Note: the PDK is modified. The flow below ran on ASAP7 with modified .lib files, in which the cells' delays, pin capacitances and power were randomly rescaled. The results are therefore not those of the original ASAP7. The other PDK files (.lef, .gds, wire RC) are unchanged.

`config.mk`:
```
export PLATFORM = asap7
export DESIGN_NAME = regfile_write_arbiter
export DESIGN_NICKNAME = d
export VERILOG_FILES = /design/src/rtl/regfile_write_arbiter.sv
export SDC_FILE = /design/constraint.sdc
export NUM_CORES = 1
export LEC_CHECK = 0
export ABC_CLOCK_PERIOD_IN_PS = 680
export BC_NLDM_LIB_FILES = /design/modified/asap7sc7p5t_AO_RVT_FF_nldm_211120.lib /design/modified/asap7sc7p5t_INVBUF_RVT_FF_nldm_220122.lib /design/modified/asap7sc7p5t_OA_RVT_FF_nldm_211120.lib /design/modified/asap7sc7p5t_SIMPLE_RVT_FF_nldm_211120.lib /design/modified/asap7sc7p5t_SEQ_RVT_FF_nldm_220123.lib
export BUFFER_PORTS_ARGS = -buffer_cell BUFx4_ASAP7_75t_R
export CAP_MARGIN = 20
export CORE_AREA = 1 1 13.1 25.2
export CORNER = BC
export DETAILED_ROUTE_END_ITERATION = 6
export DIE_AREA = 0 0 14.1 26.2
export HOLD_SLACK_MARGIN = 8.0
export PLACE_DENSITY = 0.8
export SYNTH_ARGS = -nofsm -noshare
export SYNTH_HDL_FRONTEND = slang
export SYNTH_SLANG_ARGS = --single-unit
```
`constraint.sdc`:
```
# times in ps, capacitances in fF
create_clock -name clk -period 680 [get_ports clk]
set_input_delay 102 -clock clk [delete_from_list [all_inputs] [get_ports clk]]
set_output_delay 102 -clock clk [all_outputs]
set_load 1 [all_outputs]
```
`src/rtl/regfile_write_arbiter.sv`:
```
// Two-source writeback arbiter: one holding buffer per source feeding the single register-file write port.
// Define REGFILE_ARB_RR_EN for round-robin arbitration; the default is fixed priority (req0 > req1).
module regfile_write_arbiter #(
    parameter int XLEN   = 64,
    parameter int ADDR_W = 5,
    parameter int DROP_W = 8
) (
    input  logic              clk,
    input  logic              reset,
    input  logic              req0_valid,
    input  logic [ADDR_W-1:0] req0_rd,
    input  logic [XLEN-1:0]   req0_data,
    output logic              req0_ready,
    input  logic              req1_valid,
    input  logic [ADDR_W-1:0] req1_rd,
    input  logic [XLEN-1:0]   req1_data,
    output logic              req1_ready,
    output logic              RegWrite,
    output logic [ADDR_W-1:0] rd,
    output logic [XLEN-1:0]   WriteData,
    output logic              busy,
    output logic [DROP_W-1:0] drop_count
);

    logic              full0, full1;
    logic [ADDR_W-1:0] buf0_rd, buf1_rd;
    logic [XLEN-1:0]   buf0_data, buf1_data;
    logic              grant0, grant1;
    logic              accept0, accept1;
    logic              any_grant;
    logic [ADDR_W-1:0] sel_rd;
    logic [XLEN-1:0]   sel_data;
    logic              sel_is_x0;

`ifdef REGFILE_ARB_RR_EN
    // rr_ptr names the preferred source; a lone full buffer wins regardless.
    logic rr_ptr;

    always_comb begin
        grant0 = full0 & (~full1 | ~rr_ptr);
        grant1 = full1 & (~full0 | rr_ptr);
    end

    always_ff @(posedge clk or posedge reset) begin
        if (reset) begin
            rr_ptr <= 1'b0;
        end else if (grant0) begin
            rr_ptr <= 1'b1;
        end else if (grant1) begin
            rr_ptr <= 1'b0;
        end
    end
`else
    always_comb begin
        grant0 = full0;
        grant1 = full1 & ~full0;
    end
`endif

    // Handshake: a request transfers on the rising edge where valid && ready are both high;
    // ready depends only on registered state, so it never combinationally follows valid.
    assign req0_ready = ~full0 | grant0;
    assign req1_ready = ~full1 | grant1;
    assign accept0    = req0_valid & req0_ready;
    assign accept1    = req1_valid & req1_ready;

    always_ff @(posedge clk or posedge reset) begin
        if (reset) begin
            full0     <= 1'b0;
            buf0_rd   <= '0;
            buf0_data <= '0;
        end else if (accept0) begin
            full0     <= 1'b1;
            buf0_rd   <= req0_rd;
            buf0_data <= req0_data;
        end else if (grant0) begin
            full0     <= 1'b0;
        end
    end

    always_ff @(posedge clk or posedge reset) begin
        if (reset) begin
            full1     <= 1'b0;
            buf1_rd   <= '0;
            buf1_data <= '0;
        end else if (accept1) begin
            full1     <= 1'b1;
            buf1_rd   <= req1_rd;
            buf1_data <= req1_data;
        end else if (grant1) begin
            full1     <= 1'b0;
        end
    end

    assign any_grant = grant0 | grant1;
    assign sel_rd    = grant0 ? buf0_rd   : buf1_rd;
    assign sel_data  = grant0 ? buf0_data : buf1_data;
    assign sel_is_x0 = (sel_rd == '0);

    // x0 entries are consumed silently; rd/WriteData keep the last real write.
    always_ff @(posedge clk or posedge reset) begin
        if (reset) begin
            RegWrite   <= 1'b0;
            rd         <= '0;
            WriteData  <= '0;
            drop_count <= '0;
        end else begin
            RegWrite <= any_grant & ~sel_is_x0;
            if (any_grant && !sel_is_x0) begin
                rd        <= sel_rd;
                WriteData <= sel_data;
            end
            if (any_grant && sel_is_x0 && (drop_count != '1)) begin
                drop_count <= drop_count + DROP_W'(1);
            end
        end
    end

    assign busy = full0 | full1 | RegWrite;

endmodule
```
`asap7_excerpts/config.mk`:
```
# Excerpt of asap7/config.mk
# The design's config.mk overrides what is set with ?=.
export DONT_USE_CELLS          = *x1p*_ASAP7* *xp*_ASAP7*
export DONT_USE_CELLS          += SDF* ICG*
export MIN_ROUTING_LAYER       ?= M2
export MIN_CLK_ROUTING_LAYER   ?= M4
export MAX_ROUTING_LAYER       ?= M7
```
`asap7_excerpts/tech.lef`:
```
# Excerpt of asap7/lef/asap7_tech_1x_201209.lef
LAYER M1
  TYPE ROUTING ;
  DIRECTION VERTICAL ;
  PITCH 0.036 ;
  WIDTH 0.018 ;
END M1
LAYER M2
  TYPE ROUTING ;
  DIRECTION HORIZONTAL ;
  WIDTH 0.018 ;
  PITCH 0.045 0.036 ;
END M2
LAYER M3
  TYPE ROUTING ;
  DIRECTION VERTICAL ;
  PITCH 0.036 ;
  WIDTH 0.018 ;
END M3
LAYER M4
  TYPE ROUTING ;
  DIRECTION HORIZONTAL ;
  PITCH 0.048 ;
  WIDTH 0.024 ;
END M4
LAYER M5
  TYPE ROUTING ;
  DIRECTION VERTICAL ;
  PITCH 0.048 ;
  WIDTH 0.024 ;
END M5
LAYER M6
  TYPE ROUTING ;
  DIRECTION HORIZONTAL ;
  PITCH 0.064 ;
  WIDTH 0.032 ;
END M6
LAYER M7
  TYPE ROUTING ;
  DIRECTION VERTICAL ;
  PITCH 0.064 ;
  WIDTH 0.032 ;
  TYPE ROUTING ;
  DIRECTION VERTICAL ;
END M7
# Excerpt of asap7/lef/asap7sc7p5t_28_R_1x_220121a.lef
SITE asap7sc7p5t
  CLASS CORE ;
  SIZE 0.054 BY 0.270 ;
END asap7sc7p5t
```
`asap7_excerpts/setRC.tcl`:
```
# Excerpt of asap7/setRC.tcl
# kohm/um and fF/um, for estimates until the routed wires are extracted.
set_layer_rc -layer M2 -resistance 4.62311E-02 -capacitance 1.84542E-01
set_layer_rc -layer M3 -resistance 3.63251E-02 -capacitance 1.53955E-01
set_layer_rc -layer M4 -resistance 2.03083E-02 -capacitance 1.89434E-01
set_layer_rc -layer M5 -resistance 1.93005E-02 -capacitance 1.71593E-01
set_layer_rc -layer M6 -resistance 1.18619E-02 -capacitance 1.76146E-01
set_layer_rc -layer M7 -resistance 1.25311E-02 -capacitance 1.47030E-01
set_wire_rc -signal -resistance 3.23151E-02 -capacitance 1.73323E-01
set_wire_rc -clock -resistance 5.13971E-02 -capacitance 1.44549E-01
```
`asap7_excerpts/modified/cells.lib`:
```
/* modified .lib (not the original values) */
/* Excerpt of the modified library that the flow read. It holds, for a selection of cell families,
   the type with the most total area after synthesis of run 1. It also covers part of the worst
   setup path after synthesis of run 1. Delay tables are given for some arcs of that path, cut to
   the rows and columns near its slews and loads. The other tables are samples, cut to their first
   index points. All files have the units and conditions of the first. Everything else is left out.
   */
/* /design/modified/asap7sc7p5t_AO_RVT_FF_nldm_211120.lib (modified) */
library (asap7sc7p5t_AO_RVT_FF_nldm_211120) {
  delay_model : table_lookup;
  capacitive_load_unit (1,ff);
  leakage_power_unit : "1pW";
  time_unit : "1ps";
  voltage_unit : "1V";
  nom_voltage : 0.77;
  lu_table_template (delay_template_7x7_x1) {
    variable_1 : input_net_transition;
    variable_2 : total_output_net_capacitance;
  }
  cell (AOI211x1_ASAP7_75t_R) {
    area : 0.17496;
    leakage_power () {
      value : 34.0911;
    }
    pin (Y) {
      direction : output;
      function : "(!A1 * !B * !C) + (!A2 * !B * !C)";
      max_capacitance : 46.08;
      timing () {
        related_pin : "A1";
        timing_sense : negative_unate;
        timing_type : combinational;
        cell_rise (delay_template_7x7_x1) {
          index_1 ("5, 10");
          index_2 ("0.72, 1.44, 2.88");
          values ( \
            "11.937, 15.3538, 22.1206", \
            "13.24, 16.6724, 23.4501" \
          );
        }
      }
    }
    pin (A1) {
      direction : input;
      capacitance : 0.833351;
      rise_capacitance : 0.825461;
      fall_capacitance : 0.833351;
    }
    pin (A2) {
      direction : input;
      capacitance : 0.90727;
      rise_capacitance : 0.89288;
      fall_capacitance : 0.90727;
    }
    pin (B) {
      direction : input;
      capacitance : 0.887316;
      rise_capacitance : 0.872473;
      fall_capacitance : 0.887316;
    }
    pin (C) {
      direction : input;
      capacitance : 0.964309;
      rise_capacitance : 0.964309;
      fall_capacitance : 0.962807;
    }
  }
}
/* /design/modified/asap7sc7p5t_INVBUF_RVT_FF_nldm_220122.lib (modified) */
library (asap7sc7p5t_INVBUF_RVT_FF_nldm_211120) {
  lu_table_template (delay_template_7x7_x1) {
    variable_1 : input_net_transition;
    variable_2 : total_output_net_capacitance;
  }
  cell (BUFx2_ASAP7_75t_R) {
    area : 0.0729;
    leakage_power () {
      value : 38.2706;
    }
    pin (Y) {
      direction : output;
      function : "A";
      max_capacitance : 92.16;
      timing () {
        related_pin : "A";
        timing_sense : positive_unate;
        timing_type : combinational;
        cell_rise (delay_template_7x7_x1) {
          index_1 ("10, 20, 40");
          index_2 ("2.88, 5.76, 11.52");
          values ( \
            "21.3528, 26.6054, 36.5364", \
            "24.8323, 30.0716, 40.0012", \
            "29.6755, 34.9321, 44.9564" \
          );
        }
      }
    }
    pin (A) {
      direction : input;
      capacitance : 0.507797;
      rise_capacitance : 0.507797;
      fall_capacitance : 0.507501;
    }
  }
  cell (INVx1_ASAP7_75t_R) {
    area : 0.04374;
    leakage_power () {
      value : 22.8313;
    }
    pin (Y) {
      direction : output;
      function : "!A";
      max_capacitance : 46.08;
      timing () {
        related_pin : "A";
        timing_sense : negative_unate;
        timing_type : combinational;
        cell_fall (delay_template_7x7_x1) {
          index_1 ("10, 20, 40");
          index_2 ("0.72, 1.44, 2.88");
          values ( \
            "7.21072, 9.68279, 13.871", \
            "9.07851, 12.3954, 17.5179", \
            "11.4082, 15.8804, 22.807" \
          );
        }
      }
    }
    pin (A) {
      direction : input;
      capacitance : 0.60167;
      rise_capacitance : 0.601637;
      fall_capacitance : 0.60167;
    }
  }
}
/* /design/modified/asap7sc7p5t_OA_RVT_FF_nldm_211120.lib (modified) */
library (asap7sc7p5t_OA_RVT_FF_nldm_211120) {
  lu_table_template (delay_template_7x7_x1) {
    variable_1 : input_net_transition;
    variable_2 : total_output_net_capacitance;
  }
  power_lut_template (power_template_7x7_x1) {
    variable_1 : input_transition_time;
    variable_2 : total_output_net_capacitance;
  }
  cell (OA21x2_ASAP7_75t_R) {
    area : 0.10206;
    leakage_power () {
      value : 107.738;
    }
    pin (Y) {
      direction : output;
      function : "(A1 * B) + (A2 * B)";
      max_capacitance : 92.16;
      timing () {
        related_pin : "A1";
        timing_sense : positive_unate;
        timing_type : combinational;
        cell_rise (delay_template_7x7_x1) {
          index_1 ("5, 10");
          index_2 ("1.44, 2.88");
          values ( \
            "20.0407, 23.2833", \
            "21.9133, 25.1567" \
          );
        }
      }
      internal_power () {
        related_pin : "B";
        when : "(!A1 * A2)";
        rise_power (power_template_7x7_x1) {
          index_1 ("5, 10");
          index_2 ("1.44, 2.88");
          values ( \
            "0.187935, 0.196632", \
            "0.182828, 0.190948" \
          );
        }
      }
    }
    pin (A1) {
      direction : input;
      capacitance : 0.686376;
      rise_capacitance : 0.677233;
      fall_capacitance : 0.686376;
    }
    pin (A2) {
      direction : input;
      capacitance : 0.719824;
      rise_capacitance : 0.719824;
      fall_capacitance : 0.719747;
    }
    pin (B) {
      direction : input;
      capacitance : 0.706316;
      rise_capacitance : 0.706316;
      fall_capacitance : 0.69847;
    }
  }
}
/* /design/modified/asap7sc7p5t_SIMPLE_RVT_FF_nldm_211120.lib (modified) */
library (asap7sc7p5t_SIMPLE_RVT_FF_nldm_250407) {
  lu_table_template (delay_template_7x7) {
    variable_1 : input_net_transition;
    variable_2 : total_output_net_capacitance;
  }
  power_lut_template (power_template_7x7) {
    variable_1 : input_transition_time;
    variable_2 : total_output_net_capacitance;
  }
  cell (AND2x2_ASAP7_75t_R) {
    area : 0.08748;
    cell_leakage_power : 46.6086;
    leakage_power () {
      value : 46.6086;
    }
    pin (Y) {
      direction : output;
      function : "(A * B)";
      max_capacitance : 92.16;
    }
    pin (A) {
      direction : input;
      capacitance : 0.571182;
      rise_capacitance : 0.571182;
      fall_capacitance : 0.559778;
    }
    pin (B) {
      direction : input;
      capacitance : 0.582781;
      rise_capacitance : 0.5819;
      fall_capacitance : 0.582781;
    }
  }
  cell (AND3x1_ASAP7_75t_R) {
    area : 0.08748;
    pin (Y) {
      direction : output;
      function : "(A * B * C)";
      max_capacitance : 46.08;
      timing () {
        related_pin : "A";
        timing_sense : positive_unate;
        timing_type : combinational;
        cell_rise (delay_template_7x7) {
          index_1 ("20, 40");
          index_2 ("0.72, 1.44, 2.88");
          values ( \
            "24.8082, 28.0646, 33.6359", \
            "29.0747, 32.3637, 38.0786" \
          );
        }
      }
    }
    pin (A) {
      direction : input;
      capacitance : 0.659855;
      rise_capacitance : 0.658946;
      fall_capacitance : 0.659855;
    }
    pin (B) {
      direction : input;
      capacitance : 0.618571;
      rise_capacitance : 0.618571;
      fall_capacitance : 0.607289;
    }
    pin (C) {
      direction : input;
      capacitance : 0.651871;
      rise_capacitance : 0.651871;
      fall_capacitance : 0.639813;
    }
  }
  cell (NAND2x1_ASAP7_75t_R) {
    area : 0.08748;
    cell_leakage_power : 44.5439;
    leakage_power () {
      value : 44.5439;
    }
    pin (Y) {
      direction : output;
      function : "(!A) + (!B)";
      max_capacitance : 46.08;
      timing () {
        related_pin : "A";
        timing_sense : negative_unate;
        timing_type : combinational;
        cell_rise (delay_template_7x7) {
          index_1 ("5, 10, 20");
          index_2 ("0.72, 1.44, 2.88");
          values ( \
            "7.21209, 9.0742, 12.6938", \
            "8.7364, 10.6096, 14.2539", \
            "11.4337, 13.6625, 17.4505" \
          );
        }
      }
      internal_power () {
        related_pin : "B";
        rise_power (power_template_7x7) {
          index_1 ("5, 10, 20");
          index_2 ("0.72, 1.44, 2.88");
          values ( \
            "0.220143, 0.240688, 0.259485", \
            "0.200784, 0.218608, 0.23934", \
            "0.193939, 0.204603, 0.218908" \
          );
        }
      }
    }
    pin (A) {
      direction : input;
      capacitance : 0.949502;
      rise_capacitance : 0.949502;
      fall_capacitance : 0.919873;
    }
    pin (B) {
      direction : input;
      capacitance : 0.950884;
      rise_capacitance : 0.949467;
      fall_capacitance : 0.950884;
    }
  }
  cell (NOR2x1_ASAP7_75t_R) {
    area : 0.08748;
    cell_leakage_power : 24.3126;
    leakage_power () {
      value : 24.3126;
    }
    pin (Y) {
      direction : output;
      function : "(!A * !B)";
      max_capacitance : 46.08;
      timing () {
        related_pin : "A";
        timing_sense : negative_unate;
        timing_type : combinational;
        cell_rise (delay_template_7x7) {
          index_1 ("5, 10, 20");
          index_2 ("0.72, 1.44");
          values ( \
            "9.88478, 12.6369", \
            "11.6603, 14.5002", \
            "13.9477, 17.3337" \
          );
        }
      }
    }
    pin (A) {
      direction : input;
      capacitance : 1.35091;
      rise_capacitance : 1.30541;
      fall_capacitance : 1.35091;
    }
    pin (B) {
      direction : input;
      capacitance : 1.3692;
      rise_capacitance : 1.3692;
      fall_capacitance : 1.36677;
    }
  }
  cell (OR2x2_ASAP7_75t_R) {
    area : 0.08748;
    cell_leakage_power : 90.7792;
    leakage_power () {
      value : 90.7792;
    }
    pin (Y) {
      direction : output;
      function : "(A) + (B)";
      max_capacitance : 92.16;
      timing () {
        related_pin : "A";
        timing_sense : positive_unate;
        timing_type : combinational;
        cell_rise (delay_template_7x7) {
          index_1 ("5, 10");
          index_2 ("1.44, 2.88, 5.76");
          values ( \
            "14.5694, 16.9718, 21.2069", \
            "16.1613, 18.5575, 22.8005" \
          );
        }
      }
    }
    pin (A) {
      direction : input;
      capacitance : 0.597084;
      rise_capacitance : 0.583971;
      fall_capacitance : 0.597084;
    }
    pin (B) {
      direction : input;
      capacitance : 0.594924;
      rise_capacitance : 0.594924;
      fall_capacitance : 0.59433;
    }
  }
  cell (TIEHIx1_ASAP7_75t_R) {
    area : 0.04374;
    cell_leakage_power : 0.735119;
    leakage_power () {
      value : 0.735119;
    }
    pin (H) {
      direction : output;
      function : "1";
    }
  }
  cell (XNOR2x1_ASAP7_75t_R) {
    area : 0.17496;
    cell_leakage_power : 64.885;
    leakage_power () {
      value : 64.885;
    }
    pin (Y) {
      direction : output;
      function : "(A * B) + (!A * !B)";
      max_capacitance : 46.08;
      timing () {
        related_pin : "A";
        timing_sense : non_unate;
        timing_type : combinational;
        cell_rise (delay_template_7x7) {
          index_1 ("5, 10, 20");
          index_2 ("0.72, 1.44, 2.88");
          values ( \
            "8.37714, 10.6155, 14.9169", \
            "10.1492, 12.3454, 16.6432", \
            "12.9471, 15.6697, 20.2621" \
          );
        }
      }
    }
    pin (A) {
      direction : input;
      capacitance : 1.46266;
      rise_capacitance : 1.42382;
      fall_capacitance : 1.46266;
    }
    pin (B) {
      direction : input;
      capacitance : 1.47834;
      rise_capacitance : 1.46591;
      fall_capacitance : 1.47834;
    }
  }
}
/* /design/modified/asap7sc7p5t_SEQ_RVT_FF_nldm_220123.lib (modified) */
library (asap7sc7p5t_SEQ_RVT_FF_nldm_220123) {
  lu_table_template (delay_template_7x7) {
    variable_1 : input_net_transition;
    variable_2 : total_output_net_capacitance;
  }
  power_lut_template (passive_power_template_7x1) {
    variable_1 : input_transition_time;
  }
  cell (DFFASRHQNx1_ASAP7_75t_R) {
    area : 0.37908;
    leakage_power () {
      value : 101.056;
    }
    pin (QN) {
      direction : output;
      function : "IQN";
      max_capacitance : 46.08;
      timing () {
        related_pin : "CLK";
        timing_sense : non_unate;
        timing_type : rising_edge;
        cell_rise (delay_template_7x7) {
          index_1 ("5, 10, 20");
          index_2 ("1.44, 2.88");
          values ( \
            "33.1902, 37.9704", \
            "34.4408, 39.2234", \
            "36.6615, 41.4437" \
          );
        }
      }
    }
    pin (CLK) {
      direction : input;
      capacitance : 0.472963;
      rise_capacitance : 0.472963;
      fall_capacitance : 0.472781;
      internal_power () {
        when : "(!D * !RESETN * !SETN * !QN)";
        rise_power (passive_power_template_7x1) {
          index_1 ("5, 10, 20");
          values ( \
            "0.418125, 0.412075, 0.406215" \
          );
        }
      }
    }
    pin (D) {
      direction : input;
      capacitance : 0.586023;
      rise_capacitance : 0.586023;
      fall_capacitance : 0.58328;
    }
    pin (RESETN) {
      direction : input;
      capacitance : 0.754734;
      rise_capacitance : 0.754734;
      fall_capacitance : 0.752285;
    }
    pin (SETN) {
      direction : input;
      capacitance : 1.09459;
      rise_capacitance : 1.09238;
      fall_capacitance : 1.09459;
    }
    ff (IQN,IQNN) {
      clear : "!SETN";
      clocked_on : "CLK";
      next_state : "!D";
      preset : "!RESETN";
    }
  }
}
```
Results with the modified .lib:
Word-level counts from Yosys, hierarchy flattened:

Cells that the tools add are included.

* output and inout port bits: 81
* input port bits: 142
* word-level logic and storage cells: 33
* bits in registers: 218

* add/sub/neg operators: 1
* multiplexer cells: 5
* bitwise gates (word level): 10
* equality and inequality tests: 1
* reductions and logical operators: 6

Operator list (number)
* two-way mux 64 bit: 1
* adder 8 x 1 -> 8 bit (second input constant): 1
* inequality test 8 bit (second input constant): 1
* logical NOT 5 bit: 1
* two-way mux 5 bit: 1
* bitwise OR 1 bit: 4
* AND 1 bit: 3
* logical AND 1 bit: 3
* two-way mux 1 bit: 3
* NOT 1 bit: 3
* nonzero test 2 bit: 1
* logical NOT 1 bit: 1

Depth between registers and ports, before layout:

Gate-level depths: netlist of run 1.

* depth after elaboration: 5
* gate-level depth with buffers: 7
* depth with buffers taken out: 5

Worst setup path before layout of run 1:

OpenSTA, ideal clock, no wires.

* path kind: reg-to-output
* from: register full0
* to: output busy
* path slack: 441.8 ps
* required time: 578.0 ps
* path buffers: 2
* stages on the path, launching flop included: 5
* arrival: 136.2 ps
* cells stage by stage: DFFASRHQNx1 BUFx2 BUFx2 AND3x1 INVx1

* longest elaborated chain between the ends: 2

Ends and longest elaborated chain
* from (decl): RTL line 25 `logic full0, full1;`
* from (signal assigned): RTL line 69 `full0 <= 1'b0;`
* from (signal assigned): RTL line 73 `full0 <= 1'b1;`
* from (signal assigned): RTL line 77 `full0 <= 1'b0;`
* bitwise OR 1 bit (2 in a row): RTL line 119 `assign busy = full0 | full1 | RegWrite;`
* to (decl): RTL line 21 `output logic busy,`

No other way between the ends.

Worst setup path in the final report of run 1:

* from: register full0
* to: register WriteData[32]

* longest elaborated chain between the ends: 4
* elaborated cells between the ends (all ways): 8
* classes of those cells: mux (2); bitwise (3); reduce/logical (3)

Ends and longest elaborated chain
* two-way mux 5 bit / NOT 1 bit (equally long branches)
* logical NOT 5 bit / AND 1 bit (equally long branches): RTL line 98, 56
* logical NOT 1 bit / bitwise OR 1 bit (equally long branches): RTL line 109, 95
* logical AND 1 bit: RTL line 109 `if (any_grant && !sel_is_x0) begin`
* to (signal assigned): RTL line 111 `WriteData <= sel_data;`
* to (decl): RTL line 20 `output logic [XLEN-1:0] WriteData,`

Parallel ways exist; a longest one is shown, timed or not.
A chain may end at the register's enable or synchronous reset.

Use of the excerpt's cells after synthesis of run 1:

Instances and area
* DFFASRHQNx1: number 218, total area 82.639 µm²
* OA21x2: number 139, total area 14.186 µm²
* NAND2x1: number 141, total area 12.335 µm²
* AOI211x1: number 67, total area 11.722 µm²
* AND2x2: number 69, total area 6.036 µm²
* INVx1: number 86, total area 3.762 µm²
* BUFx2: number 46, total area 3.353 µm²
* AND3x1: number 5, total area 0.437 µm²
* NOR2x1: number 4, total area 0.350 µm²
* XNOR2x1: number 2, total area 0.350 µm²
* OR2x2: number 2, total area 0.175 µm²
* TIEHIx1: number 1, total area 0.044 µm²
* other types (18): number 106, total area 12.728 µm²
* all cells: number 886, total area 148.118 µm²

Worst setup path after synthesis of run 1, arc by arc:

OpenSTA, ideal clock, no wires.

* path kind: reg-to-output
* clock arrival at the launching flip-flop: 0.0 ps

Arcs
* DFFASRHQNx1: timing arc CLK to QN, transitions rise to rise, slew at the input 0.0 ps, load capacitance 2.25 fF, cell delay 34.6 ps
* BUFx2: timing arc A to Y, transitions rise to rise, slew at the input 19.3 ps, load capacitance 5.46 fF, cell delay 29.3 ps
* BUFx2: timing arc A to Y, transitions rise to rise, slew at the input 24.7 ps, load capacitance 8.57 fF, cell delay 36.1 ps
* AND3x1: timing arc A to Y, transitions rise to rise, slew at the input 36.4 ps, load capacitance 0.60 fF, cell delay 27.8 ps
* INVx1: timing arc A to Y, transitions rise to fall, slew at the input 11.3 ps, load capacitance 1.00 fF, cell delay 8.5 ps

* arrival: 136.2 ps
* required time: 578.0 ps
* path slack: 441.8 ps

Results with the modified .lib:
==> results of run 1 <==
## per-stage QoR
stage	setup slack [ps]	instances	power, mW	cell area [sq um]
floorplan	92.83	1104	0.8446	157.7
global placement	302.2	1449	0.9208	179.4
detailed placement	298.6	1452	0.9252	180.4
CTS	289.6	1468	1.242	184.6
global route	240.1	1469	1.267	185.0
finish	241.4	1469	1.235	185.0
## registers in the layout (all words and copies together) (netlist names)
| signal | flops |
|---|---|
| WriteData | 64 |
| buf0_data | 64 |
| buf1_data | 64 |
| drop_count | 8 |
| buf0_rd | 5 |
| buf1_rd | 5 |
| rd | 5 |
| RegWrite | 1 |
| full0 | 1 |
| full1 | 1 |
## cell usage in the layout, fill, tap and decap left out, types with 3 or more instances in the layout
| master | n |
|---|---|
| BUFx3 | 6 |
| INVx1 | 83 |
| AND3x1 | 5 |
| BUFx4 | 221 |
| NOR2x1 | 4 |
| NAND2x1 | 140 |
| TIEHIx1 | 219 |
| AO21x2 | 47 |
| AND2x2 | 69 |
| BUFx16f | 14 |
| AOI21x1 | 5 |
| BUFx8 | 3 |
| AO21x1 | 24 |
| DFFASRHQNx1 | 218 |
| AOI211x1 | 67 |
| OA21x2 | 139 |
## worst max-delay path, cell delays in order, from the launching register on
cell and delay, ps:
DFFASRHQNx1 58, BUFx3 63, AND5x1 42, AND3x1 19, OR3x4 62, BUFx16f 54, AOI211x1 27, AO21x2 22
## how the worst min path moves through the flow
| stage | from | endpoint | slack, ps | depth (start not counted) |
|---|---|---|---|---|
| after floorplan | drop_count[3]$_DFFE_PP0P_ | drop_count[3]$_DFFE_PP0P_ | 34 | 1 |
| after global placement | drop_count[3]$_DFFE_PP0P_ | drop_count[3]$_DFFE_PP0P_ | 36 | 1 |
| after detailed placement | drop_count[3]$_DFFE_PP0P_ | drop_count[3]$_DFFE_PP0P_ | 37 | 1 |
| after CTS | req0_valid | full0$_DFF_PP0_ | 35 | 1 |
| after global routing | req0_valid | full0$_DFF_PP0_ | 33 | 1 |
| final | req0_valid | full0$_DFF_PP0_ | 36 | 1 |
## per-layer routing
layer | wire length [microns] | GRT usage, % | share of wire, %
M2 | 959 | 20.89 | 32
M3 | 1568 | 21.74 | 52
M4 | 343 | 3.437 | 11
M5 | 119 | 2.799 | 4.0
M6 | 0 | 0 | 0
M7 | 0 | 0 | 0
## final cells by class
type | instances | area (sq um)
Clock buffer | 16 | 4.272
Fill cell | 1415 | 104.4
Inverter | 86 | 3.835
Multi-Input combinational cell | 519 | 54.79
Sequential cell | 218 | 82.64
Tap cell | 178 | 5.190
Tie cell | 219 | 9.579
Timing Repair Buffer | 233 | 24.65
## kinds of logic after synthesis
group	Yosys count
xor gates and xnor gates	3
other	1
buffers and inverters	148
AOI/OAI and AO/OA	287
DFF	218
and+or+nand+nor	229
## power groups by stage
| stage | clock network, mW | registers, mW | logic [mW] |
|---|---|---|---|
| global placement | 0 | 0.656 | 0.265 |
| floorplan | 0 | 0.664 | 0.180 |
| CTS | 0.329 | 0.644 | 0.270 |
| global route | 0.340 | 0.646 | 0.281 |
| detailed placement | 0 | 0.657 | 0.268 |
| finish | 0.325 | 0.643 | 0.267 |
==> summary.md, run 1 <==
| Metric | Value |
|---|---|
| Most frequent cell after synthesis | DFFASRHQNx1 |
| Req. time, crit path | 743 ps |
| Power per cell area | 6679 nW/um^2 |
| Crit path to | WriteData[32]$_DFFE_PP0P_ |
| 1st-iter DRT viols | 173 |
| Tmin final | 438.6 ps |
| DR pass1 iterations | 4 |
| Max Fclk | 2280 MHz |
| Vias in the first global route | 9095 |
| DP Wirelength | 2.156 mm |
| Gate power share | 21.6% |
| Clock Sinks | 218 |
| First-pass GRT wire length | 4.750 mm |
| Post-synth top area cell | DFFASRHQNx1 |
| Chip height | 26.20 microns |
| IO buf count | 221 |
| CTS tree | built |
| GPL Wtd Cong | 0.5606 |
| Vias | 9343 |
| Row count | 89 |
| Setup tns final | 0 ps |
| Synthesized netlist cell count | 886 |
| Yosys top cell area share | 55.79% |
| Die ar. | 369.4 sq um |
| Total congestion overflow | 0 |
| Sw Ratio | 24.23% |
| Clk pwr share | 26.3% |
| Max Cap Viol | 0 |
| Worst-path clk slew | 18 ps |
| # diodes | 0 |
| Final hold violations | 0 |
| Vias per inst | 6.360 |
| R2r startpoint | full0$_DFF_PP0_ |
| Layout cell share with drive strength beyond 1 | 39.89% |
| Clock root buffer | BUFx8 |
| CP endpoint kind | flop |
| Critical path launch point type | flop |
| Synthesized-area fraction occupied by adder cells | 0% |
| Combinational family with the most area after synthesis | compound AO/OA/AOI/OAI gates |
| Int Pwr | 0.9361 mW |
| Slack of the worst reg-to-reg path | 241 ps |
| FF-to-FF End | WriteData[32]$_DFFE_PP0P_ |
| CTS max path bufs | 3 |
| H-tree depth | 1 |
| Chip width | 14.10 microns |
| Ports | 223 |
| Post-synth cell types | 30 |
| Unrepaired setup endpoints after global routing | no |
| Simple-gate area share of the yosys netlist | 13.61% |
| Compound-Gate Fraction of Synth Area | 22.97% |
| Ys flop type | DFFASRHQNx1 |
| DR DRC count | 0 |
| Peak VDD IR | 2.549 mV |
| P_sw | 0.2993 mW |
| Total track usage | 10.01% |
| Synthesized area | 148.1 sq um |
| Slew HR | 26.71% |
| WS Path Type | reg -> reg |
| Max Slew Vio Count | 0 |
| R2r worst-path depth | 7 |
| Clock Latency Late Sink | 77 ps |
| Setup crit start | full0$_DFF_PP0_ |
| Final hold slack | 36.20 ps |
| Leakage power | 50.47 nW |
| Sequential share of power | 52.0% |
| Drt wl/cell | 2.035 microns |
| Synth area leaders | DFFASRHQNx1 56%, OA21x2 9.6%, NAND2x1 8.3%, AOI211x1 7.9%, AND2x2 4.1% |
| Post-layout util | 63.92% |
| Least-Margin Pin Slew | 234.5 ps |
| HP Class | in -> reg |
| NumNets Final | 1431 |
| Setup Fix Bufs, Post-CTS | 0 |
| Largest net degree at the start of global routing | 137 |
| Initial core utilization | 51.19% |
| DRT antenna net count | 0 |
| XOR/XNOR Fraction of Synth Area | 0.3445% |
| Clock Skews | 6.535 ps |
| Core Area | 289.4 sq um |
| Critical-path maximum fanout | 70 |
| YS warnings | 1 |
| Sequential area share after synthesis | 55.79% |
| Status | finished clean |
| #FFs+latches synth | 218 |
| TritonCTS Buffers | 12 |
| Final wirelength | 2.990 mm |
| Post-CTS Resized | 0 |
| Hold buffer count at CTS | 0 |
| Most instantiated cells after synthesis | 218 x DFFASRHQNx1, 141 x NAND2x1, 139 x OA21x2 |
| Arr. time, crit path | 501 ps |
| Mapped Avg Cell Area | 0.1672 sq um |
| # setup viols final | 0 |
| Synth async-reset ratio | 100.0% |
| Area grow syn2layout | 24.87% |
| Tcrit/Tclk final | 64.50% |
No activity file was read; power rests on OpenSTA's default activity.
==> run 2, diff against run 1 <==
ABC_AREA = 1   (was default)
ABC_CLOCK_PERIOD_IN_PS = 390   (was 680)
CORE_AREA = 1 1 13.6 26.3   (was 1 1 13.1 25.2)
DIE_AREA = 0 0 14.6 27.3   (was 0 0 14.1 26.2)
PLACE_DENSITY = 0.82   (was 0.8)
clock period = 390 ps   (was 680 ps; I/O delays follow)
Results with the modified .lib:
==> run 2 against run 1 <==
- first-iteration DRC count increased by 82%
- flip-flop and latch count is the same
- sequential power up 68%
- clock power grew 100%
- clock-buffer cell count rose by 2
- cell area rose by 14%
- sequential share of layout area is 5.6 points lower
- global-route usage grew 0.20 points
- clock skew fell by 0.21 ps
- cell count is 25% higher
- critical endpoint is now busy
==> summary.md, run 2 <==
| Metric | Value |
|---|---|
| Pre-CTS setup slack | 100.4 ps (-198.2 ps) |
| Critical path launch point type | flop |
| DR pass1 iterations | 4 (unchanged) |
| Largest regs | WriteData (64), buf0_data (64), buf1_data (64) |
| Row count | 93 (+4.5%) |
| Most frequent cells in the layout | 221 x BUFx4, 219 x TIEHIx1, 218 x DFFASRHQNx1, 210 x NOR2x1, 206 x AO21x1 |
| First-pass GRT wire length | 5.316 mm (+12%) |
| Post-CTS Resized | 0 (unchanged) |
| Final wirelength | 3.377 mm (+13%) |
| DP Wirelength | 2.324 mm (+7.8%) |
| Peak VDD IR | 4.451 mV (+75%) |
| Unrepaired setup endpoints after global routing | no |
| Post-synth top area cell | DFFASRHQNx1 |
| Final hold slack | 6.675 ps (-29.52 ps) |
| Int Pwr | 1.709 mW (+83%) |
| Tcrit/Tclk final | 79.33% |
| Layout cell share with drive strength beyond 1 | 30.98% (-8.9 points) |
| Tmin final | 309.4 ps |
| GPL Wtd Cong | 0.5791 (+3.3%) |
| Sw Ratio | 28.01% (+3.8 points) |
| Leakage power | 56.27 nW (+11%) |
| Total congestion overflow | 0 (unchanged) |
| Critical Path Most Common Cell | NAND2x1 |
| Final hold violations | 0 (unchanged) |
| # setup viols final | 0 (unchanged) |
| Setup Fix Bufs, Post-CTS | 0 (unchanged) |
| Most frequent cell after synthesis | DFFASRHQNx1 |
| Ys flop type | DFFASRHQNx1 |
| FILL cells | 1418 (+0.21%) |
| Clock Latency Late Sink | 78 ps (about the same) |
| Initial core utilization | 51.43% (+0.25 points) |
| Arr. time, crit path | 251 ps (-251 ps) |
| Crit path largest cell delay | 62 ps (-2 ps) |
| Max Slew Vio Count | 0 (unchanged) |
| YS warnings | 1 (unchanged) |
| DRT antenna net count | 0 (unchanged) |
| Clock Sinks | 218 (unchanged) |
| WS Path Type | reg -> out |
| Clock Skews | 6.323 ps (-0.2119 ps) |
| Register area | 82.64 sq um (unchanged) |
| Mapped Avg Cell Area | 0.1466 sq um (-12%) |
| DR DRC count | 0 (unchanged) |
| Area grow syn2layout | 30.65% |
| Slowest CP cell | DFFASRHQNx1 |
| #FFs+latches synth | 218 (unchanged) |
| Max Fclk | 3232 MHz |
| # diodes | 0 (unchanged) |
| Largest net degree at the start of global routing | 105 (-23%) |
| TritonCTS Buffers | 13 (+1) |
| Vias in the first global route | 10.44k (+15%) |
| Sequential area share after synthesis | 51.08% (-4.7 points) |
| Least-Margin Pin Slew | 258.2 ps (+23.65 ps) |
| Ports | 223 (unchanged) |
| Commonest non-fill, non-tap cell in the layout | BUFx4 |
| IO buf count | 221 (unchanged) |
| CTS max path bufs | 3 (unchanged) |
| Sequential share of power | 45.6% (-6.4 points) |
| Setup tns final | 0 ps (unchanged) |
| Synthesized area | 161.8 sq um (+9.2%) |
| Crit-path cells | NAND2x1 > INVx1 > NAND2x1 > BUFx4 |
| Chip height | 27.30 microns (+4.2%) |
| CP endpoint kind | output port |
| Yosys top cell area share | 51.08% (-4.7 points) |
| Hold buffer count at CTS | 102 (+102) |
| Clock root buffer | BUFx8 |
| P_sw | 0.6652 mW (+120%) |
| Total track usage | 10.21% (+0.20 points) |
| CTS tree | built |
| DP Area | 196.1 sq um (+8.7%) |
| Worst-path clk slew | 17 ps (about the same) |
| PnR worst setup slack | 80.62 ps (-160.7 ps) |
| Vias per inst | 6.009 (-5.5%) |
| Multi-input logic area | 66.43 sq um (+21%) |
| Req. time, crit path | 332 ps (-411 ps) |
| Most instantiated cells after synthesis | 218 x DFFASRHQNx1, 210 x NOR2x1, 206 x AO21x1 |
| H-tree depth | 1 (unchanged) |
| Chip width | 14.60 microns (+3.5%) |
| Slew HR | 19.32% (-7.4 points) |
| Vias | 11.07k (+18%) |
| Synthesized netlist cell count | 1104 (+25%) |
| Drt wl/cell | 1.833 microns (-9.9%) |
| Power per cell area | 11230 nW/um^2 (+68%) |
| 1st-iter DRT viols | 315 (+82%) |
| Clk pwr share | 27.8% (+1.5 points) |
| Gate power share | 26.6% (+5.0 points) |
| Final Cell Area | 211.4 sq um (+14%) |
| Max Cap Viol | 0 (unchanged) |
| Die ar. | 398.6 sq um (+7.9%) |
| Critical-path maximum fanout | 10 (-86%) |
| CP delay by family, top | buffers and inverters |
| Post-synth cell types | 20 (-33%) |
| Synth area leaders | DFFASRHQNx1 51%, NOR2x1 11%, AO21x1 11%, NAND2x2 9.3%, NAND2x1 7.0% |
| NumNets Final | 1793 (+25%) |
| HP Class | in -> async |
| Status | finished clean |
| Synth async-reset ratio | 100.0% (unchanged) |
| Core Area | 314.6 sq um (+8.7%) |
| Worst path bufs/invs | 2 (unchanged) |
==> run 2: cell count changes after synthesis, moves of 6 or more <==
| cell | previous run | this run |
|---|---|---|
| AO21x1 | 24 | 206 |
| NAND2x2 | 0 | 103 |
| BUFx12f | 12 | 6 |
| AOI211x1 | 67 | 0 |
| OA21x2 | 139 | 0 |
| NAND3x1 | 0 | 12 |
| BUFx4f | 0 | 6 |
| AND2x2 | 69 | 1 |
| INVx1 | 86 | 148 |
| AO21x2 | 47 | 0 |
| XOR2x2 | 0 | 6 |
| NOR2x1 | 4 | 210 |
| NAND2x1 | 141 | 129 |
==> run 2: metrics by stage <==
step | total power, mW | util, % | std cells
floorplan | 1.529 | - | 1322
global placement | 1.693 | 62.33 | 1688
detailed placement | 1.703 | 62.33 | 1688
CTS | 2.375 | 66.45 | 1810
global route | 2.437 | 67.20 | 1842
finish | 2.375 | 67.20 | 1842
==> run 2: layout make-up <==
class	count	share of cell area, %
clock inverter	2	0.1862
sequential	218	39.09
tap	186	2.566
tie	219	4.532
multi-input combinational	672	31.43
inverter	152	3.228
clock buffer	18	2.435
timing repair buffer	375	16.53
==> run 2: power groups by stage <==
stage / registers [mW] / logic, mW / clock network, mW
finish: 1.08 / 0.632 / 0.661
floorplan: 1.10 / 0.427 / 0
CTS: 1.08 / 0.624 / 0.668
detailed placement: 1.10 / 0.599 / 0
global placement: 1.10 / 0.592 / 0
global route: 1.09 / 0.663 / 0.688
==> run 2: logic make-up after synthesis <==
logic type      share of synthesized area (%)
buf+inv                                 7.876
other cells                           0.02703
compound gates                          11.28
xor+xnor                               0.5948
simple gates                            29.14
flops                                   51.08
==> run 2: path summary, 6_finish.rpt <==
| path | startpoint | cells after the start | slack (ps) | to |
|---|---|---|---|---|
| max in group asynchronous | reset | 3 | 272 | buf0_data[35]$_DFFE_PP0P_ |
| max | full0$_DFF_PP0_ | 4 | 81 | busy |
| min in group clk | req0_data[63] | 2 | 11 | buf0_data[63]$_DFFE_PP0P_ |
| min reg2reg | drop_count[7]$_DFFE_PP0P_ | 1 | 34 | drop_count[7]$_DFFE_PP0P_ |
| max reg2reg | full0$_DFF_PP0_ | 11 | 96 | WriteData[1]$_DFFE_PP0P_ |
| min | reset | 2 | 7 | buf0_data[22]$_DFFE_PP0P_ |
==> run 2: worst reg2reg max path, stage by stage, from the launching register on <==
cell	delay, ps
DFFASRHQNx1	63
INVx4	20
NAND2x1	12
NAND2x1	13
NAND3x2	18
INVx2	13
NAND2x2	10
NAND2x2	9
INVx4	33
BUFx3	63
NAND2x1	20
NAND2x1	9
==> run 2: per-layer routing <==
layer	up-vias	routed length [microns]	part of all wire [%]	GRT usage, %
M3	826	1606	48	19.91
M5	2	79	2.3	1.925
M2	5966	1177	35	24.58
M6	0	0	0	0
M7	-	0	0	0
M1	4196	-	-	-
M4	79	514	15	4.070
==> run 3, diff against run 2 <==
ABC_CLOCK_PERIOD_IN_PS = 260   (was 390)
clock period = 260 ps   (was 390 ps; I/O delays follow)
Results with the modified .lib:
==> run 3 against run 2 <==
- cell count is 9.0% higher
- clock skew is 1.9 ps higher
- non-clock buffer count is 165 higher
- die area stayed put
- clock-buffer cell count stayed put
- largest power group unchanged
==> summary.md, run 3 (same netlist as run 2, synthesis figures left out) <==
| Metric | Value |
|---|---|
| Max Fclk | 4079 MHz |
| Register area | 82.64 sq um (unchanged) |
| GPL Wtd Cong | 0.5705 (-1.5%) |
| DR pass1 iterations | 4 (unchanged) |
| IO buf count | 221 (unchanged) |
| Vias | 12.01k (+8.5%) |
| Total congestion overflow | 0 (unchanged) |
| Critical-path maximum fanout | 36 (+26) |
| PnR worst setup slack | 14.85 ps (-65.77 ps) |
| Final wirelength | 3.714 mm (+10%) |
| First-pass GRT wire length | 5.914 mm (+11%) |
| Vias per inst | 5.981 (-0.47%) |
| TritonCTS Buffers | 13 (unchanged) |
| Setup tns final | 0 ps (unchanged) |
| Sw Ratio | 28.82% (+0.80 points) |
| Commonest non-fill, non-tap cell in the layout | BUFx2 |
| Ports | 223 (unchanged) |
| Drt wl/cell | 1.850 microns (+0.89%) |
| Clk pwr share | 25.1% (-2.7 points) |
| Tmin final | 245.1 ps |
| Req. time, crit path | 323 ps (-9 ps) |
| Clock Skews | 8.259 ps (+1.936 ps) |
| Gate power share | 28.9% (+2.3 points) |
| Tcrit/Tclk final | 94.29% |
| HP Class | in -> async |
| P_sw | 1.017 mW (+53%) |
| Leakage power | 60.17 nW (+6.9%) |
| Critical path launch point type | flop |
| Power per cell area | 15750 nW/um^2 (+40%) |
| CTS max path bufs | 3 (unchanged) |
| NumNets Final | 1958 (+9.2%) |
| Initial core utilization | 51.43% (unchanged) |
| M2 wire length | 1.213 mm (+3.1%) |
| Pre-CTS setup slack | 3.498 ps (-96.90 ps) |
| Peak VDD IR | 6.434 mV (+45%) |
| Int Pwr | 2.513 mW (+47%) |
| Status | finished clean |
| Total track usage | 11.40% (+1.2 points) |
| H-tree depth | 1 (unchanged) |
| Routed wl M3 | 1.859 mm (+16%) |
| Layout cell share with drive strength beyond 1 | 37.32% (+6.3 points) |
| Core Area | 314.6 sq um (unchanged) |
| Sequential share of power | 46.0% (+0.4 points) |
| Max Slew Vio Count | 0 (unchanged) |
| CP endpoint kind | flop |
| Final Cell Area | 224.1 sq um (+6.0%) |
| Slack of the worst reg-to-reg path | 15 ps (-82 ps) |
| R2r startpoint | full0$_DFF_PP0_ |
| Worst-path clk slew | 17 ps (about the same) |
| Final hold slack | 12.90 ps (+6.226 ps) |
| Row count | 93 (unchanged) |
| Die ar. | 398.6 sq um (unchanged) |
| Final hold violations | 0 (unchanged) |
| 1st-iter DRT viols | 291 (-7.6%) |
| Chip height | 27.30 microns (unchanged) |
| Clock Latency Late Sink | 79 ps (+2 ps) |
| Multi-input logic area | 66.43 sq um (unchanged) |
| Setup crit start | full0$_DFF_PP0_ |
| Least-Margin Pin Slew | 193.6 ps (-64.64 ps) |
| Most frequent cells in the layout | 280 x BUFx2, 221 x BUFx4, 219 x TIEHIx1, 218 x DFFASRHQNx1, 210 x NOR2x1 |
| CTS tree | built |
| Arr. time, crit path | 308 ps (+57 ps) |
| Clock Sinks | 218 (unchanged) |
| FILL cells | 1287 (-9.2%) |
| # diodes | 0 (unchanged) |
| Slew HR | 39.52% (+20 points) |
| Largest regs | WriteData (64), buf0_data (64), buf1_data (64) |
| Vias in the first global route | 11.54k (+11%) |
| FF-to-FF End | WriteData[35]$_DFFE_PP0P_ |
| Chip width | 14.60 microns (unchanged) |
| # setup viols final | 0 (unchanged) |
| Area grow syn2layout | 38.52% |
| WS Path Type | reg -> reg |
| DP Area | 197.5 sq um (+0.73%) |
| R2r worst-path depth | 11 (unchanged) |
| Max Cap Viol | 0 (unchanged) |
| Clock root buffer | BUFx8 |
| DR DRC count | 0 (unchanged) |
| DP Wirelength | 2.432 mm (+4.6%) |
| DRT antenna net count | 0 (unchanged) |
| M4 routed WL | 557 microns (+8.4%) |
| Largest net degree at the start of global routing | 72 (-31%) |
| Unrepaired setup endpoints after global routing | no |
run 3: cell count changes in the layout (fill, tap and decap cells not counted), sizes merged:
cell | before | now
BUF | 393 | 558
INV | 153 | 154
run 3: what timing repair did:
| action | CTS | global route |
|---|---|---|
| setup endpoints to repair | 10 | 28 |
| hold endpoints to repair | 201 | 0 |
| gates resized for setup | 0 | 6 |
| setup buffers | 1 | 7 |
| hold buffers | 279 | 0 |
| gates cloned | 0 | 1 |
run 3: how the worst max path moves through the flow:
stage / endpoint / slack, ps / cells after the start
after floorplan: WriteData[10]$_DFFE_PP0P_ / 42 / 13
after global placement: WriteData[23]$_DFFE_PP0P_ / 9 / 11
after detailed placement: WriteData[23]$_DFFE_PP0P_ / 3 / 11
after CTS: WriteData[29]$_DFFE_PP0P_ / 6 / 12
after global routing: WriteData[35]$_DFFE_PP0P_ / 3 / 11
final: WriteData[35]$_DFFE_PP0P_ / 15 / 11
run 3: layout make-up:
| type | instances | share of cell area (%) |
|---|---|---|
| Multi-Input combinational cell | 672 | 29.64 |
| Inverter | 152 | 3.077 |
| Clock buffer | 18 | 1.958 |
| Timing Repair Buffer | 540 | 21.53 |
| Tap cell | 186 | 2.420 |
| Clock inverter | 3 | 0.2212 |
| Sequential cell | 218 | 36.87 |
| Tie cell | 219 | 4.274 |
run 3: power by group through the flow:
| stage | clock network [mW] | logic, mW | registers [mW] |
|---|---|---|---|
| finish | 0.886 | 1.02 | 1.62 |
| global route | 0.928 | 1.07 | 1.63 |
| CTS | 0.893 | 1.00 | 1.62 |
| detailed placement | 0 | 0.905 | 1.66 |
| global placement | 0 | 0.894 | 1.65 |
| floorplan | 0 | 0.641 | 1.65 |
run 3: critical path, stage by stage (launching register included):
cell and delay (ps):
DFFASRHQNx1 39, BUFx6f 26, INVx4 14, NAND2x1 8, NAND2x1 16, NAND3x2 10
INVx2 13, NAND2x2 7, NAND2x2 18, BUFx24 35, NAND2x1 15, NAND2x2 10
run 3: stage by stage:
stage / std cells / power, mW / utilization [%]
floorplan: 1322 / 2.289 / -
global placement: 1699 / 2.546 / 62.78
detailed placement: 1699 / 2.561 / 62.78
CTS: 2000 / 3.516 / 70.85
global route: 2008 / 3.624 / 71.24
finish: 2008 / 3.531 / 71.24
run 3: layer usage:
metal | GRT usage, % | share of wire [%]
M2 | 26.14 | 33
M3 | 23.93 | 50
M4 | 3.640 | 15
M5 | 2.098 | 2.2
M6 | 0 | 0
M7 | 0 | 0
